==> src/rtl/lamp_pkg.sv <==
// rtl/lamp_pkg.sv - lamp light codes, pacing FSM states and dwell helper shared by the lamp blocks
package lamp_pkg;

    localparam logic [2:0] LIGHT_RED = 3'b100;
    localparam logic [2:0] LIGHT_YEL = 3'b010;
    localparam logic [2:0] LIGHT_GRN = 3'b001;

    typedef enum logic [2:0] {
        ST_IDLE,
        ST_LOAD,
        ST_COUNT,
        ST_STEP,
        ST_FAULT
    } state_t;

    // Dwell as it lands in a cw-bit counter; a zero dwell would never step, so it becomes 1.
    function automatic int clamp_ticks(input int ticks, input int cw);
        int t;
        t = (cw >= 31) ? ticks : (ticks & ((1 << cw) - 1));
        return (t == 0) ? 1 : t;
    endfunction

endpackage

==> src/rtl/tick_prescaler.sv <==
// rtl/tick_prescaler.sv - divides clk into one-cycle ticks every PRESCALE cycles while run is high
module tick_prescaler #(
    parameter int PRESCALE = 1000
) (
    input  logic clk,
    input  logic rst_n,
    input  logic clr,
    input  logic run,
    output logic tick
);

    localparam int PW = (PRESCALE > 1) ? $clog2(PRESCALE) : 1;
    localparam logic [PW-1:0] LAST = PW'(PRESCALE - 1);

    logic [PW-1:0] cnt;

    assign tick = run && (cnt == LAST);

    always_ff @(posedge clk or negedge rst_n) begin
        if (!rst_n) begin
            cnt <= '0;
        end else if (clr) begin
            cnt <= '0;
        end else if (run) begin
            cnt <= tick ? '0 : cnt + PW'(1);
        end
    end

endmodule

==> src/rtl/lamp_step_timer.sv <==
// rtl/lamp_step_timer.sv - per-colour dwell timer that paces the traffic lamp with a one-cycle step
module lamp_step_timer
    import lamp_pkg::*;
#(
    parameter int PRESCALE      = 1000,
    parameter int CW            = 8,
    parameter int RED_TICKS     = 30,
    parameter int YEL_TICKS     = 5,
    parameter int GRN_TICKS     = 25,
    parameter int PED_MIN_TICKS = 5
) (
    input  logic          clk,
    input  logic          rst_n,
    input  logic          en,
    input  logic [2:0]    light,
    input  logic          ped_req,
    output logic          step,
    output logic          ped_ack,
    output logic [CW-1:0] remaining,
    output logic          fault
);

    localparam logic [CW-1:0] RED_D   = CW'(clamp_ticks(RED_TICKS, CW));
    localparam logic [CW-1:0] YEL_D   = CW'(clamp_ticks(YEL_TICKS, CW));
    localparam logic [CW-1:0] GRN_D   = CW'(clamp_ticks(GRN_TICKS, CW));
    localparam logic [CW-1:0] PED_D   = CW'(clamp_ticks(PED_MIN_TICKS, CW));
    localparam logic [CW-1:0] PED_CAP = (PED_D < GRN_D) ? PED_D : GRN_D;

    state_t        state, state_nx;
    logic [CW-1:0] rem_nx;
    logic          ped_latch;
    logic          grn_phase, grn_nx;
    logic          ack_nx;
    logic          ped_pending;
    logic          pre_run;
    logic          tick;

    // A request arriving this very cycle already counts as pending.
    assign ped_pending = ped_latch | ped_req;
    assign pre_run     = en && (state == ST_COUNT);

    tick_prescaler #(
        .PRESCALE(PRESCALE)
    ) u_prescaler (
        .clk  (clk),
        .rst_n(rst_n),
        .clr  (!pre_run),
        .run  (pre_run),
        .tick (tick)
    );

    always_comb begin
        state_nx = state;
        rem_nx   = remaining;
        grn_nx   = grn_phase;
        ack_nx   = 1'b0;
        case (state)
            ST_IDLE: begin
                if (en) state_nx = ST_LOAD;
            end
            ST_LOAD: begin
                if (!en) begin
                    state_nx = ST_IDLE;
                end else begin
                    grn_nx   = 1'b0;
                    state_nx = ST_COUNT;
                    case (light)
                        LIGHT_RED: begin
                            rem_nx = RED_D;
                            ack_nx = ped_latch;
                        end
                        LIGHT_YEL: rem_nx = YEL_D;
                        LIGHT_GRN: begin
                            rem_nx = ped_pending ? PED_CAP : GRN_D;
                            grn_nx = 1'b1;
                        end
                        default: begin
                            rem_nx   = '0;
                            state_nx = ST_FAULT;
                        end
                    endcase
                end
            end
            ST_COUNT: begin
                if (!en) begin
                    state_nx = ST_IDLE;
                end else if (grn_phase && ped_pending && (remaining > PED_D)) begin
                    // Shortening green wins over a tick landing in the same cycle.
                    rem_nx = PED_D;
                end else if (tick) begin
                    rem_nx = remaining - CW'(1);
                    if (remaining == CW'(1)) state_nx = ST_STEP;
                end
            end
            ST_STEP: begin
                state_nx = en ? ST_LOAD : ST_IDLE;
            end
            ST_FAULT: begin
                rem_nx = '0;
            end
            default: begin
                state_nx = ST_IDLE;
            end
        endcase
    end

    always_ff @(posedge clk or negedge rst_n) begin
        if (!rst_n) begin
            state     <= ST_IDLE;
            remaining <= '0;
            ped_latch <= 1'b0;
            grn_phase <= 1'b0;
            step      <= 1'b0;
            ped_ack   <= 1'b0;
            fault     <= 1'b0;
        end else begin
            state     <= state_nx;
            remaining <= rem_nx;
            ped_latch <= ped_req | (ped_latch & ~ack_nx);
            grn_phase <= grn_nx;
            step      <= (state_nx == ST_STEP);
            ped_ack   <= ack_nx;
            fault     <= (state_nx == ST_FAULT);
        end
    end

endmodule
==> config.mk <==
export PLATFORM = ihp-sg13g2
export DESIGN_NAME = lamp_step_timer
export DESIGN_NICKNAME = d
export VERILOG_FILES = /design/src/rtl/lamp_pkg.sv /design/src/rtl/tick_prescaler.sv /design/src/rtl/lamp_step_timer.sv
export SDC_FILE = /design/constraint.sdc
export NUM_CORES = 1
export LEC_CHECK = 0
export ABC_AREA = 1
export ABC_CLOCK_PERIOD_IN_PS = 1800
export BUFFER_PORTS_ARGS = -buffer_cell sg13g2_buf_2
export CORE_AREA = 22 22 98 101
export DETAILED_ROUTE_END_ITERATION = 8
export DIE_AREA = 0 0 120 123
export SETUP_SLACK_MARGIN = 0.3
export SYNTH_ARGS = -nofsm -noshare
export SYNTH_HDL_FRONTEND = slang
export SYNTH_SLANG_ARGS = --single-unit
==> constraint.sdc <==
create_clock -name clk -period 1.8 [get_ports clk]
set_input_delay 0.09 -clock clk [delete_from_list [all_inputs] [get_ports clk]]
set_output_delay 0.09 -clock clk [all_outputs]
set_load 0.005 [all_outputs]
Yosys cells after proc, flatten, opt, wreduce, memory -nomap -nowiden
Cells that the tools add are included.
{"block": "word_totals", "ff_bits": 26, "inputBits": 7}
{"block": "op_classes", "n_addsub": 2, "order_cmp": 1, "eq_ne": 14, "muxes": 22, "n_bitwise": 4, "reduce_logical": 9}
{"operator": "8-bit two-way mux", "n": 4}
{"operator": "8-bit case mux with 3 select lines", "n": 1}
{"operator": "3-bit two-way mux", "n": 7}
{"operator": "10-bit two-way mux", "n": 2}
{"operator": "3-bit case mux with 5 select lines", "n": 1}
{"operator": "5-bit case mux with 3 select lines", "n": 1}
{"operator": "3-bit by 2-bit == test with 1-bit output (second input constant)", "n": 4}
{"operator": "10-bit by 1-bit adder with 10-bit output (second input constant)", "n": 1}
{"operator": "10-bit == test (second input constant)", "n": 1}
{"operator": "3-bit == test (second input constant)", "n": 3}
{"operator": "8-bit by 1-bit == test with 1-bit output (second input constant)", "n": 1}
{"operator": "8-bit by 3-bit > comparator with 1-bit output (second input constant)", "n": 1}
{"operator": "8-bit by 1-bit subtractor with 8-bit output (second input constant)", "n": 1}
{"operator": "3-bit by 1-bit == test with 1-bit output (second input constant)", "n": 2}
{"operator": "1-bit two-way mux", "n": 5}
{"operator": "5-bit two-way mux", "n": 1}
{"operator": "1-bit logical AND", "n": 4}
{"operator": "2-bit inequality test (second input constant)", "n": 2}
{"operator": "4-bit AND reduction", "n": 1}
{"operator": "3-bit zero test", "n": 1}
{"operator": "3-bit by 1-bit inequality test with 1-bit output (second input constant)", "n": 1}
{"operator": "3-bit nonzero test", "n": 1}
{"operator": "3-bit OR reduction", "n": 1}
{"operator": "1-bit bitwise OR", "n": 2}
{"operator": "3 further kinds", "n": 3}

Longest topological paths before layout
Gate-level depths: netlist (run 1).
{"block": "depth", "word_depth": 8, "mapped_depth": 9, "depth_no_buf": 9}

By module
Synthesis (run 1) repeated with hierarchy kept, for this count alone.
{"block": "unflattened", "hier_cells": 189, "area_unflattened_um2": 2612.7}
{"module": "lamp_step_timer", "instances": 1, "cells_per_inst": 129, "area_per_inst_um2": 1701.9, "seq_area_each_um2": 734.8}
{"module": "tick_prescaler", "instances": 1, "cells_per_inst": 60, "area_per_inst_um2": 910.8, "seq_area_each_um2": 489.9}

Least setup slack after synthesis (run 1)
Ideal clock, no wire load.
{"block": "synth_timing", "path_kind": "register to register", "start": "register u_prescaler.cnt[0]", "end": "register remaining[6]", "setup_time_ns": 0.117, "arrival_ns": 0.862, "required_ns": 1.683, "setup_slack_ns": 0.821, "stages_incl_launch_ff": 7, "synth_period_minus_slack_ns": 0.979, "path_cell_list": "dfrbpq_1 nand3_1 nor2_2 nand3_1 nor3_1 nand2_1 nand2_1"}
{"block": "synth_between", "elab_chain_len": 4}
{"item": "from (decl)", "line_no": "tick_prescaler.sv:15", "text": "logic [PW-1:0] cnt;"}
{"item": "from (signal assigned)", "line_no": "tick_prescaler.sv:25", "text": "cnt <= tick ? '0 : cnt + PW'(1);"}
{"item": "10-bit == test", "line_no": "tick_prescaler.sv:17", "text": "assign tick = run && (cnt == LAST);"}
{"item": "1-bit logical AND", "line_no": "tick_prescaler.sv:17"}
{"item": "3-bit by 1-bit inequality test with 1-bit output (no line)"}
{"item": "4-bit AND reduction (no line)"}
{"item": "to (signal assigned)", "line_no": "lamp_step_timer.sv:118", "text": "remaining <= rem_nx;"}
{"item": "to (decl)", "line_no": "lamp_step_timer.sv:19", "text": "output logic [CW-1:0] remaining,"}
No other way between the ends.
A chain may end at the register's enable or synchronous reset.

Worst setup path after layout (run 1)
{"block": "layout_timing", "start": "register u_prescaler.cnt[0]", "end": "register remaining[7]"}
The elaborated chain is that of the path after synthesis.

==> results.py, run 1 <==
metrics = {
    "status": {
        "status": "complete, no violations",
    },
    "timing": {
        "min_period_ns": 1.17,
        "drv_fanout": 0,
        "finalSetupViolCount": 0,
        "slew_headroom_pct": 90.7,
        "timing.hold.ws_ns": 0.0808,
        "finalSetupTns_ns": 0,
        "skew_ns": 0.00615,
        "timing.fmax_mhz": 852,
        "tightest_slew_ns": 0.233,
        "finalCritPeriodShare_pct": 65.2,
        "rsz0062_at_grt": "false",
        "hold_viol": 0,
        "slew_viol_final": 0,
    },
    "place": {
        "routabilityCongestion": 0.486,
        "place_hpwl_mm": 3.25,
        "io_buffers": 17,
        "dp.cells": 203,
    },
    "finish": {
        "nets": 217,
        "drive_above_1_share_pct": 15.6,
        "layout_commonest_cell": "nand2_1",
        "layout_common_cells": "nand2_1 (51), nor2_1 (25), dfrbpq_1 (25)",
        "layout.cells.non_filler": 211,
        "diodes": 0,
        "synthToLayoutAreaGrowth_pct": 10.5,
    },
    "power_and_ir_drop": {
        "seq_power_share_pct": 59.7,
        "power_switching_w": 0.000381,
        "p_int_w": 0.00112,
        "p_per_area_mw_per_mm2": 539,
        "ir_drop_mv": 2.94,
        "combPwrFrac_pct": 24.8,
        "p_leak_nw": 191,
        "swShare_pct": 25.4,
        "power.share.clock_pct": 15.5,
    },
    "synth": {
        "syn_nets": 190,
        "synth_seq_area_share_pct": 48.7,
        "synth_cells": 183,
        "synth_largest_area_cell": "dfrbpq_1",
        "syn_area_per_cell_sq_um": 13.8,
        "synth_area_sq_mm": 0.00252,
        "synthDistinctLibCells": 21,
        "synth_flop_cell": "dfrbpq_1",
        "yosys_warnings": 1,
        "synthTopCellsByArea": "dfrbpq_1 (49%), nand2_1 (15%), nor2_1 (7.2%)",
        "synth_seq_cells": 25,
        "synth_top_area_share_pct": 48.7,
    },
    "grt": {
        "antenna_found_initial": 0,
        "grt.total_usage_pct": 4.19,
        "grt-ovfl-total": 0,
        "grt_pass1_vias": 1244,
        "grt_pass1_wl_mm": 7.09,
        "grt_max_degree": 9,
    },
    "worst_setup_path": {
        "critPathSlowestCell": "dfrbpq_1",
        "timing.rr.start": "u_prescaler.cnt[0]",
        "start_kind": "flop",
        "path_class": "flop to flop",
        "slowest_delay_ns": 0.21,
        "worstPathArrival_ns": 1.25,
        "cp_max_fo": 4,
        "crit_chain": "nand3_1 -> nor2_2 -> nand3_1 -> nor3_1 -> nand2_1 -> nand2_1",
        "critPathCaptureType": "flop",
        "critPathRequiredTime_ns": 1.88,
        "r2r-end": "remaining[7]",
        "regToRegSetupSlack_ns": 0.63,
        "worst-r2r-cell-count": 6,
    },
    "hold_path": {
        "min_from": "ped_req",
        "holdPathStages": 3,
        "hold_path_class": "input port to flop",
        "hold_end": "ped_latch",
    },
    "route": {
        "routed_wl_mm": 4.16,
        "vias": 1167,
        "drt_iter0_drc": 42,
        "drt_first_pass_iters": 4,
        "routedLengthmetal2_mm": 2.42,
        "dr_wl_metal3_mm": 1.69,
        "via_per_inst": 5.53,
        "metal4_length_microns": 42,
        "routedWlPerCell_microns": 19.7,
        "ant_nets": 0,
        "drc_errors": 0,
    },
    "flow_run": {
        "maxCapViolations": 0,
    },
    "floorplan": {
        "rows": 20,
        "taps": 0,
        "die_w_microns": 120,
        "die_height_microns": 123,
        "fp.coreArea_sq_mm": 0.00573,
        "die-area_sq_mm": 0.0148,
        "top_level_ports": 18,
        "start_util_pct": 43.9,
    },
    "clocking": {
        "clkTransAtPathRegs_ns": 0.05,
        "numCtsBuffers": 5,
        "htree_levels": 2,
        "cts_tree": "done",
        "cts_buffer_depth": 2,
        "holdBufCountCts": 0,
        "clkLatencyLatePin_ns": 0.19,
        "cts_setup_buffers": 0,
        "clock_sinks": 25,
        "postCtsResizedCells": 0,
        "cts_root_buf": "buf_4",
    },
}
per-layer routing:
layer	vias to the layer above	GRT usage, %	part of all wire [%]
Metal1	646	-	-
Metal2	512	11.1	58
Metal3	9	6.16	41
Metal4	0	0	1.0
Metal5	-	0	0
through the flow:
step                      total power [W]  worst slack (ns)  area, sq um  utilization [%]
after floorplan                   0.00117             0.821         2520                -
after global placement            0.00128             0.660         2690             47.0
after detailed placement          0.00128             0.630         2690             47.0
after CTS                         0.00151             0.607         2780             48.5
after global routing              0.00158             0.496         2780             48.5
final                             0.00150             0.626         2780             48.5
cell usage after synthesis, types with 2 or more instances:
library cell / n
nand2b_1: 6
nor2_2: 2
nor3_1: 10
o21ai_1: 6
nand3_1: 6
nor2_1: 25
dfrbpq_1: 25
inv_1: 20
xnor2_1: 4
a21oi_1: 7
nand2_2: 2
nor3_2: 2
nand2_1: 51
inv_2: 2
nand2b_2: 2
nor2b_1: 8
worst max-delay path by stage:
stage                     slack (ns)  depth (start not counted)               start                  to
after floorplan                 0.82                          6  u_prescaler.cnt[0]        remaining[6]
after global placement          0.66                          6  u_prescaler.cnt[0]        remaining[7]
after detailed placement        0.63                          7  u_prescaler.cnt[0]        remaining[3]
after CTS                       0.61                          6  u_prescaler.cnt[0]        remaining[7]
after global routing            0.50                          8            state[0]  u_prescaler.cnt[9]
final                           0.63                          6  u_prescaler.cnt[0]        remaining[7]
critical path: cells and delay by family (launching register included):
| kind | cells | cell delay (ns) |
|---|---|---|
| DFF | 1 | 0.21 |
| and+or+nand+nor | 6 | 0.84 |
logic make-up after synthesis:
| group | share of synthesized area (%) |
|---|---|
| flip-flops | 48.7 |
| AO/OA/AOI/OAI | 5.77 |
| XOR/XNOR | 2.88 |
| buffers and inverters | 4.90 |
| AND/OR/NAND/NOR | 37.8 |
final cells by class:
| class | count | area, sq um |
|---|---|---|
| timing repair buffer | 20 | 176 |
| fill | 357 | 2950 |
| clock inverter | 3 | 16.3 |
| multi-input combinational | 136 | 1170 |
| inverter | 22 | 123 |
| sequential | 25 | 1220 |
| clock buffer | 5 | 72.6 |
flip-flops by register name, indices dropped and copies added (netlist names):
register and cells:
u_prescaler.cnt 10, remaining 8, state 2, fault 1, grn_phase 1, ped_ack 1, ped_latch 1, step 1
power groups by stage:
stage	combinational, W	sequential (W)	clock, W
global route	0.000422	0.000905	0.000258
detailed placement	0.000375	0.000906	0
floorplan	0.000269	0.000897	0
CTS	0.000377	0.000896	0.000239
global placement	0.000371	0.000904	0
finish	0.000373	0.000895	0.000232
(Power assumes the default switching activity.)
==> run 2, diff against run 1 <==
--- a/config.mk
+++ b/config.mk
@@ -6,7 +6,7 @@
 export NUM_CORES = 1
 export LEC_CHECK = 0
 export ABC_AREA = 1
-export ABC_CLOCK_PERIOD_IN_PS = 1800
+export ABC_CLOCK_PERIOD_IN_PS = 1210
 export BUFFER_PORTS_ARGS = -buffer_cell sg13g2_buf_2
 export CORE_AREA = 22 22 98 101
 export DETAILED_ROUTE_END_ITERATION = 8
==> constraint.sdc (replaced) <==
create_clock -name clk -period 1.21 [get_ports clk]
set_input_delay 0.0605 -clock clk [delete_from_list [all_inputs] [get_ports clk]]
set_output_delay 0.0605 -clock clk [all_outputs]
set_load 0.005 [all_outputs]
==> run 2 against run 1 <==
  * Non-clock buffer count is 37 higher
  * Hold slack worse by 0.040 ns
  * First-iteration DRC count is 110% higher
  * Wire length is 18% higher
  * Largest power group unchanged
  * Sequential power is 51% higher
  * Fmax is 13% higher
  * Core utilization is 7.5 points higher
  * Highest routed layer unchanged
  * Critical endpoint is now remaining[5]
  * Clock power is 51% higher
  * Die area stayed put
==> results.py, run 2 (same netlist as run 1, synthesis figures left out) <==
metrics = {
    "finish": {
        "diodes": 0,
        "synthToLayoutAreaGrowth_pct": 27.7,
        "fillCellCount": 343,
        "seq_area_sq_mm": 0.00124,
        "multi_input_area_sq_mm": 0.00127,
        "reg_top3": "u_prescaler.cnt (10), remaining (8), state (2)",
        "layout_common_cells": "nand2_1 (39), buf_1 (33), inv_1 (21), buf_2 (21), nor2_1 (18)",
        "layout_commonest_cell": "nand2_1",
        "drive_above_1_share_pct": 31.5,
        "largest_reg_flops": 10,
        "top_register": "u_prescaler.cnt",
        "nets": 254,
    },
    "clocking": {
        "cts_buffer_depth": 2,
        "htree_levels": 2,
        "clkTransAtPathRegs_ns": 0.06,
        "clkLatencyLatePin_ns": 0.20,
        "numCtsBuffers": 5,
        "cts_tree": "done",
        "clock_sinks": 25,
        "cts_root_buf": "buf_4",
    },
    "hold_path": {
        "hold_path_class": "input port to flop",
    },
    "timing": {
        "slew_headroom_pct": 89.9,
        "skew_ns": 0.0118,
        "tightest_slew_ns": 0.253,
        "finalCritPeriodShare_pct": 85.6,
        "hold_viol": 0,
        "rsz0062_at_grt": "true",
        "finalSetupViolCount": 0,
        "timing.fmax_mhz": 965,
        "min_period_ns": 1.04,
        "slew_viol_final": 0,
        "finalSetupTns_ns": 0,
        "worst_slack_ns": 0.174,
        "drv_fanout": 0,
    },
    "power_and_ir_drop": {
        "combPwrFrac_pct": 31.3,
        "power.share.clock_pct": 14.2,
        "p_per_area_mw_per_mm2": 769,
        "seq_power_share_pct": 54.5,
        "power_switching_w": 0.000671,
        "swShare_pct": 27.2,
        "p_leak_nw": 170,
        "p_int_w": 0.00180,
        "ir_drop_mv": 10.7,
    },
    "grt": {
        "grt_max_degree": 9,
        "antenna_found_initial": 0,
        "grt_pass1_wl_mm": 7.31,
        "grt-ovfl-total": 0,
        "grt_pass1_vias": 1257,
        "grt.total_usage_pct": 4.48,
    },
    "floorplan": {
        "taps": 0,
        "die_w_microns": 120,
        "fp.coreArea_sq_mm": 0.00573,
        "start_util_pct": 43.9,
        "rows": 20,
        "die_height_microns": 123,
        "top_level_ports": 18,
        "die-area_sq_mm": 0.0148,
    },
    "route": {
        "dr_wl_metal3_mm": 1.85,
        "routedWlPerCell_microns": 19.8,
        "routed_wl_mm": 4.90,
        "via_per_inst": 5.36,
        "vias": 1330,
        "drt_first_pass_iters": 4,
        "routedLengthmetal2_mm": 2.96,
        "drc_errors": 0,
        "metal4_length_microns": 84,
        "ant_nets": 0,
        "drt_iter0_drc": 90,
    },
    "status": {
        "status": "complete, no violations",
    },
    "worst_setup_path": {
        "cp_max_fo": 6,
        "start_kind": "flop",
        "worstPathArrival_ns": 1.12,
        "critPathCaptureType": "flop",
        "critPathRequiredTime_ns": 1.29,
        "path_class": "flop to flop",
        "regToRegSetupSlack_ns": 0.17,
    },
    "place": {
        "io_buffers": 17,
        "place_hpwl_mm": 3.35,
        "routabilityCongestion": 0.489,
        "dp_slack_ns": 0.0530,
    },
    "flow_run": {
        "maxCapViolations": 0,
    },
}
==> run 2: changes by cell type in the layout (fill, tap and decap cells not counted), sizes merged <==
cell,before,now
buf,25,62
==> run 2: area by class of cell <==
cell class,instances,area share [%]
multi-input combinational,136,39.6
inverter,22,3.95
timing repair buffer,57,15.0
clock buffer,5,2.26
sequential,25,38.7
clock inverter,3,0.508
==> run 2: worst max-delay path, cell delays in order (launching register included) <==
cell	delay, ns
dfrbpq_2	0.21
nor2_2	0.07
nand2_2	0.08
nor2_2	0.07
nand3_1	0.10
buf_4	0.11
a21oi_2	0.15
nand2_1	0.09
nand2_1	0.04
==> run 2: timing repair <==
item                                    in CTS  in global routing
hold buffers                                 0                  0
endpoints found under the setup margin      18                 19
cloned                                       0                  0
setup buffers                               13                 18
gates resized for setup                      9                 30
pin swaps                                    6                 17
==> run 2: metrics by stage <==
step	total power, W	std cells	instance area [sq um]	util, %	hold WS (ns)
finish	0.00247	248	3210	56.0	0.0404
global route	0.00259	248	3210	56.0	0.0326
CTS	0.00228	230	2970	51.8	0.0355
detailed placement	0.00193	209	2750	47.9	0.241
global placement	0.00191	209	2750	47.9	0.239
floorplan	0.00174	183	2530	-	0.158
==> run 2: per-layer routing <==
metal	share of wire [%]	vias to the layer above	track usage, %
Metal3	38	20	6.48
Metal4	1.7	0	0
Metal5	0	-	0
Metal1	-	721	-
Metal2	60	589	12.1
==> run 2: worst paths after layout <==
| check | startpoint | end | depth (start not counted) |
|---|---|---|---|
| worst max-delay path | state[0] | remaining[5] | 8 |
| worst min-delay path | ped_req | ped_latch | 3 |
| worst max register to register | state[0] | remaining[5] | 8 |
| worst min register to register | ped_latch | ped_ack | 2 |
| max in group asynchronous | rst_n | state[1] | 2 |
| min in group asynchronous | rst_n | u_prescaler.cnt[9] | 1 |
==> run 2: power by group through the flow <==
stage                     Combinational (W)  Sequential [W]  Clock (W)
after floorplan                    0.000400         0.00134          0
after CTS                          0.000591         0.00134   0.000357
after detailed placement           0.000575         0.00135          0
final                              0.000773         0.00135   0.000351
after global routing               0.000855         0.00135   0.000388
after global placement             0.000566         0.00134          0
==> run 3, diff against run 2 <==
--- a/config.mk
+++ b/config.mk
@@ -11,6 +11,7 @@
 export CORE_AREA = 22 22 98 101
 export DETAILED_ROUTE_END_ITERATION = 8
 export DIE_AREA = 0 0 120 123
+export HOLD_SLACK_MARGIN = 0.05
 export SETUP_SLACK_MARGIN = 0.3
 export SYNTH_ARGS = -nofsm -noshare
 export SYNTH_HDL_FRONTEND = slang
==> run 3 against run 2 <==
  * Cell area rose by 0.51%
  * Hold slack better by 0.057 ns
  * Flip-flop and latch count did not move
  * Combinational power hardly changed
  * Critical path depth unchanged
  * Critical endpoint unchanged
  * Highest routed layer unchanged
==> results.py, run 3 (same netlist as run 1, synthesis figures left out) <==
metrics = {
    "route": {
        "routed_wl_mm": 4.92,
        "via_per_inst": 5.36,
        "ant_nets": 0,
        "routedWlPerCell_microns": 19.8,
        "drc_errors": 0,
        "drt_iter0_drc": 72,
        "drt_first_pass_iters": 4,
        "vias": 1334,
    },
    "flow_run": {
        "maxCapViolations": 0,
    },
    "floorplan": {
        "fp.coreArea_sq_mm": 0.00573,
        "die_w_microns": 120,
        "top_level_ports": 18,
        "taps": 0,
        "die_height_microns": 123,
        "start_util_pct": 43.9,
        "rows": 20,
        "die-area_sq_mm": 0.0148,
    },
    "timing": {
        "drv_fanout": 0,
        "timing.fmax_mhz": 966,
        "skew_ns": 0.0120,
        "tightest_slew_ns": 0.252,
        "min_period_ns": 1.04,
        "finalSetupViolCount": 0,
        "finalCritPeriodShare_pct": 85.6,
        "slew_viol_final": 0,
        "rsz0062_at_grt": "true",
        "finalSetupTns_ns": 0,
        "slew_headroom_pct": 90.0,
        "hold_viol": 0,
    },
    "place": {
        "routabilityCongestion": 0.489,
        "place_hpwl_mm": 3.35,
        "io_buffers": 17,
    },
    "grt": {
        "grt_pass1_wl_mm": 7.34,
        "grt_pass1_vias": 1263,
        "antenna_found_initial": 0,
        "grt-ovfl-total": 0,
        "grt_max_degree": 9,
        "grt.total_usage_pct": 4.49,
    },
    "power_and_ir_drop": {
        "power_switching_w": 0.000671,
        "power_w": 0.00247,
        "combPwrFrac_pct": 31.4,
        "p_per_area_mw_per_mm2": 766,
        "ir_drop_mv": 10.7,
        "seq_power_share_pct": 54.4,
        "swShare_pct": 27.1,
        "p_leak_nw": 169,
        "p_int_w": 0.00180,
        "power.share.clock_pct": 14.2,
    },
    "clocking": {
        "numCtsBuffers": 5,
        "cts_tree": "done",
        "htree_levels": 2,
        "clock_sinks": 25,
        "cts_buffer_depth": 2,
        "cts_root_buf": "buf_4",
        "clkTransAtPathRegs_ns": 0.06,
        "clkLatencyLatePin_ns": 0.20,
    },
    "worst_setup_path": {
        "timing.rr.start": "state[0]",
        "worst-r2r-cell-count": 8,
        "critPathCaptureType": "flop",
        "worstPathArrival_ns": 1.11,
        "start_kind": "flop",
        "crit_start": "state[0]",
        "path_class": "flop to flop",
        "critPathRequiredTime_ns": 1.29,
        "r2r-end": "remaining[5]",
        "cp_max_fo": 6,
        "regToRegSetupSlack_ns": 0.17,
    },
    "finish": {
        "largest_reg_flops": 10,
        "reg_top3": "u_prescaler.cnt (10), remaining (8), state (2)",
        "fin_util_pct": 56.3,
        "synthToLayoutAreaGrowth_pct": 28.3,
        "nets": 255,
        "top_register": "u_prescaler.cnt",
        "drive_above_1_share_pct": 31.3,
        "diodes": 0,
        "layout_common_cells": "nand2_1 (39), buf_1 (33), inv_1 (21), buf_2 (21), nor2_1 (18)",
        "layout_commonest_cell": "nand2_1",
    },
    "hold_path": {
        "hold_path_class": "input port to async pin",
    },
    "status": {
        "status": "complete, no violations",
    },
}
[run 3: worst max-delay path by stage]
stage	to	slack, ns
final	remaining[5]	0.17
after global routing	remaining[1]	0.09
after CTS	remaining[5]	0.19
after detailed placement	remaining[5]	0.05
after global placement	remaining[6]	0.09
after floorplan	remaining[1]	0.25
[run 3: power groups by stage]
| stage | clock, W | combinational [W] | sequential (W) |
|---|---|---|---|
| after global placement | 0 | 0.000566 | 0.00134 |
| after global routing | 0.000388 | 0.000857 | 0.00135 |
| final | 0.000351 | 0.000776 | 0.00135 |
| after CTS | 0.000357 | 0.000593 | 0.00134 |
| after floorplan | 0 | 0.000400 | 0.00134 |
| after detailed placement | 0 | 0.000575 | 0.00135 |
[run 3: metrics by stage]
stage | instances | instance area (sq um) | hold slack [ns] | setup slack (ns)
5_1_grt | 249 | 3230 | 0.0898 | 0.0923
6_report | 249 | 3230 | 0.0970 | 0.174
3_5_place_dp | 209 | 2750 | 0.241 | 0.0530
2_1_floorplan | 183 | 2530 | 0.158 | 0.249
3_3_place_gp | 209 | 2750 | 0.239 | 0.0915
4_1_cts | 231 | 2990 | 0.0956 | 0.194
[run 3: area by class of cell]
cell class,instances,area (sq um)
fill,341,2500
multi-input combinational,136,1270
sequential,25,1240
timing repair buffer,58,499
inverter,22,127
clock buffer,5,72.6
clock inverter,3,16.3
[run 3: routing by layer]
| layer | vias to the layer above | track usage (%) | wire length (microns) |
|---|---|---|---|
| Metal4 | 0 | 0 | 103 |
| Metal1 | 722 | - | - |
| Metal3 | 18 | 6.48 | 1860 |
| Metal2 | 594 | 12.1 | 2950 |
| Metal5 | - | 0 | 0 |
[run 3: critical path: stages (launching register included)]
cell and delay [ns]:
dfrbpq_2 0.21, nor2_2 0.07, nand2_2 0.08, nor2_2 0.07, nand3_1 0.10, buf_4 0.11
a21oi_2 0.15, nand2_1 0.09, nand2_1 0.04
[run 3: repair_timing]
action,CTS,global route
endpoints found under the setup margin,18,19
pin swaps,6,17
hold buffers,1,0
setup buffers,13,18
endpoints found under the hold margin,1,0
gates resized for setup,9,30
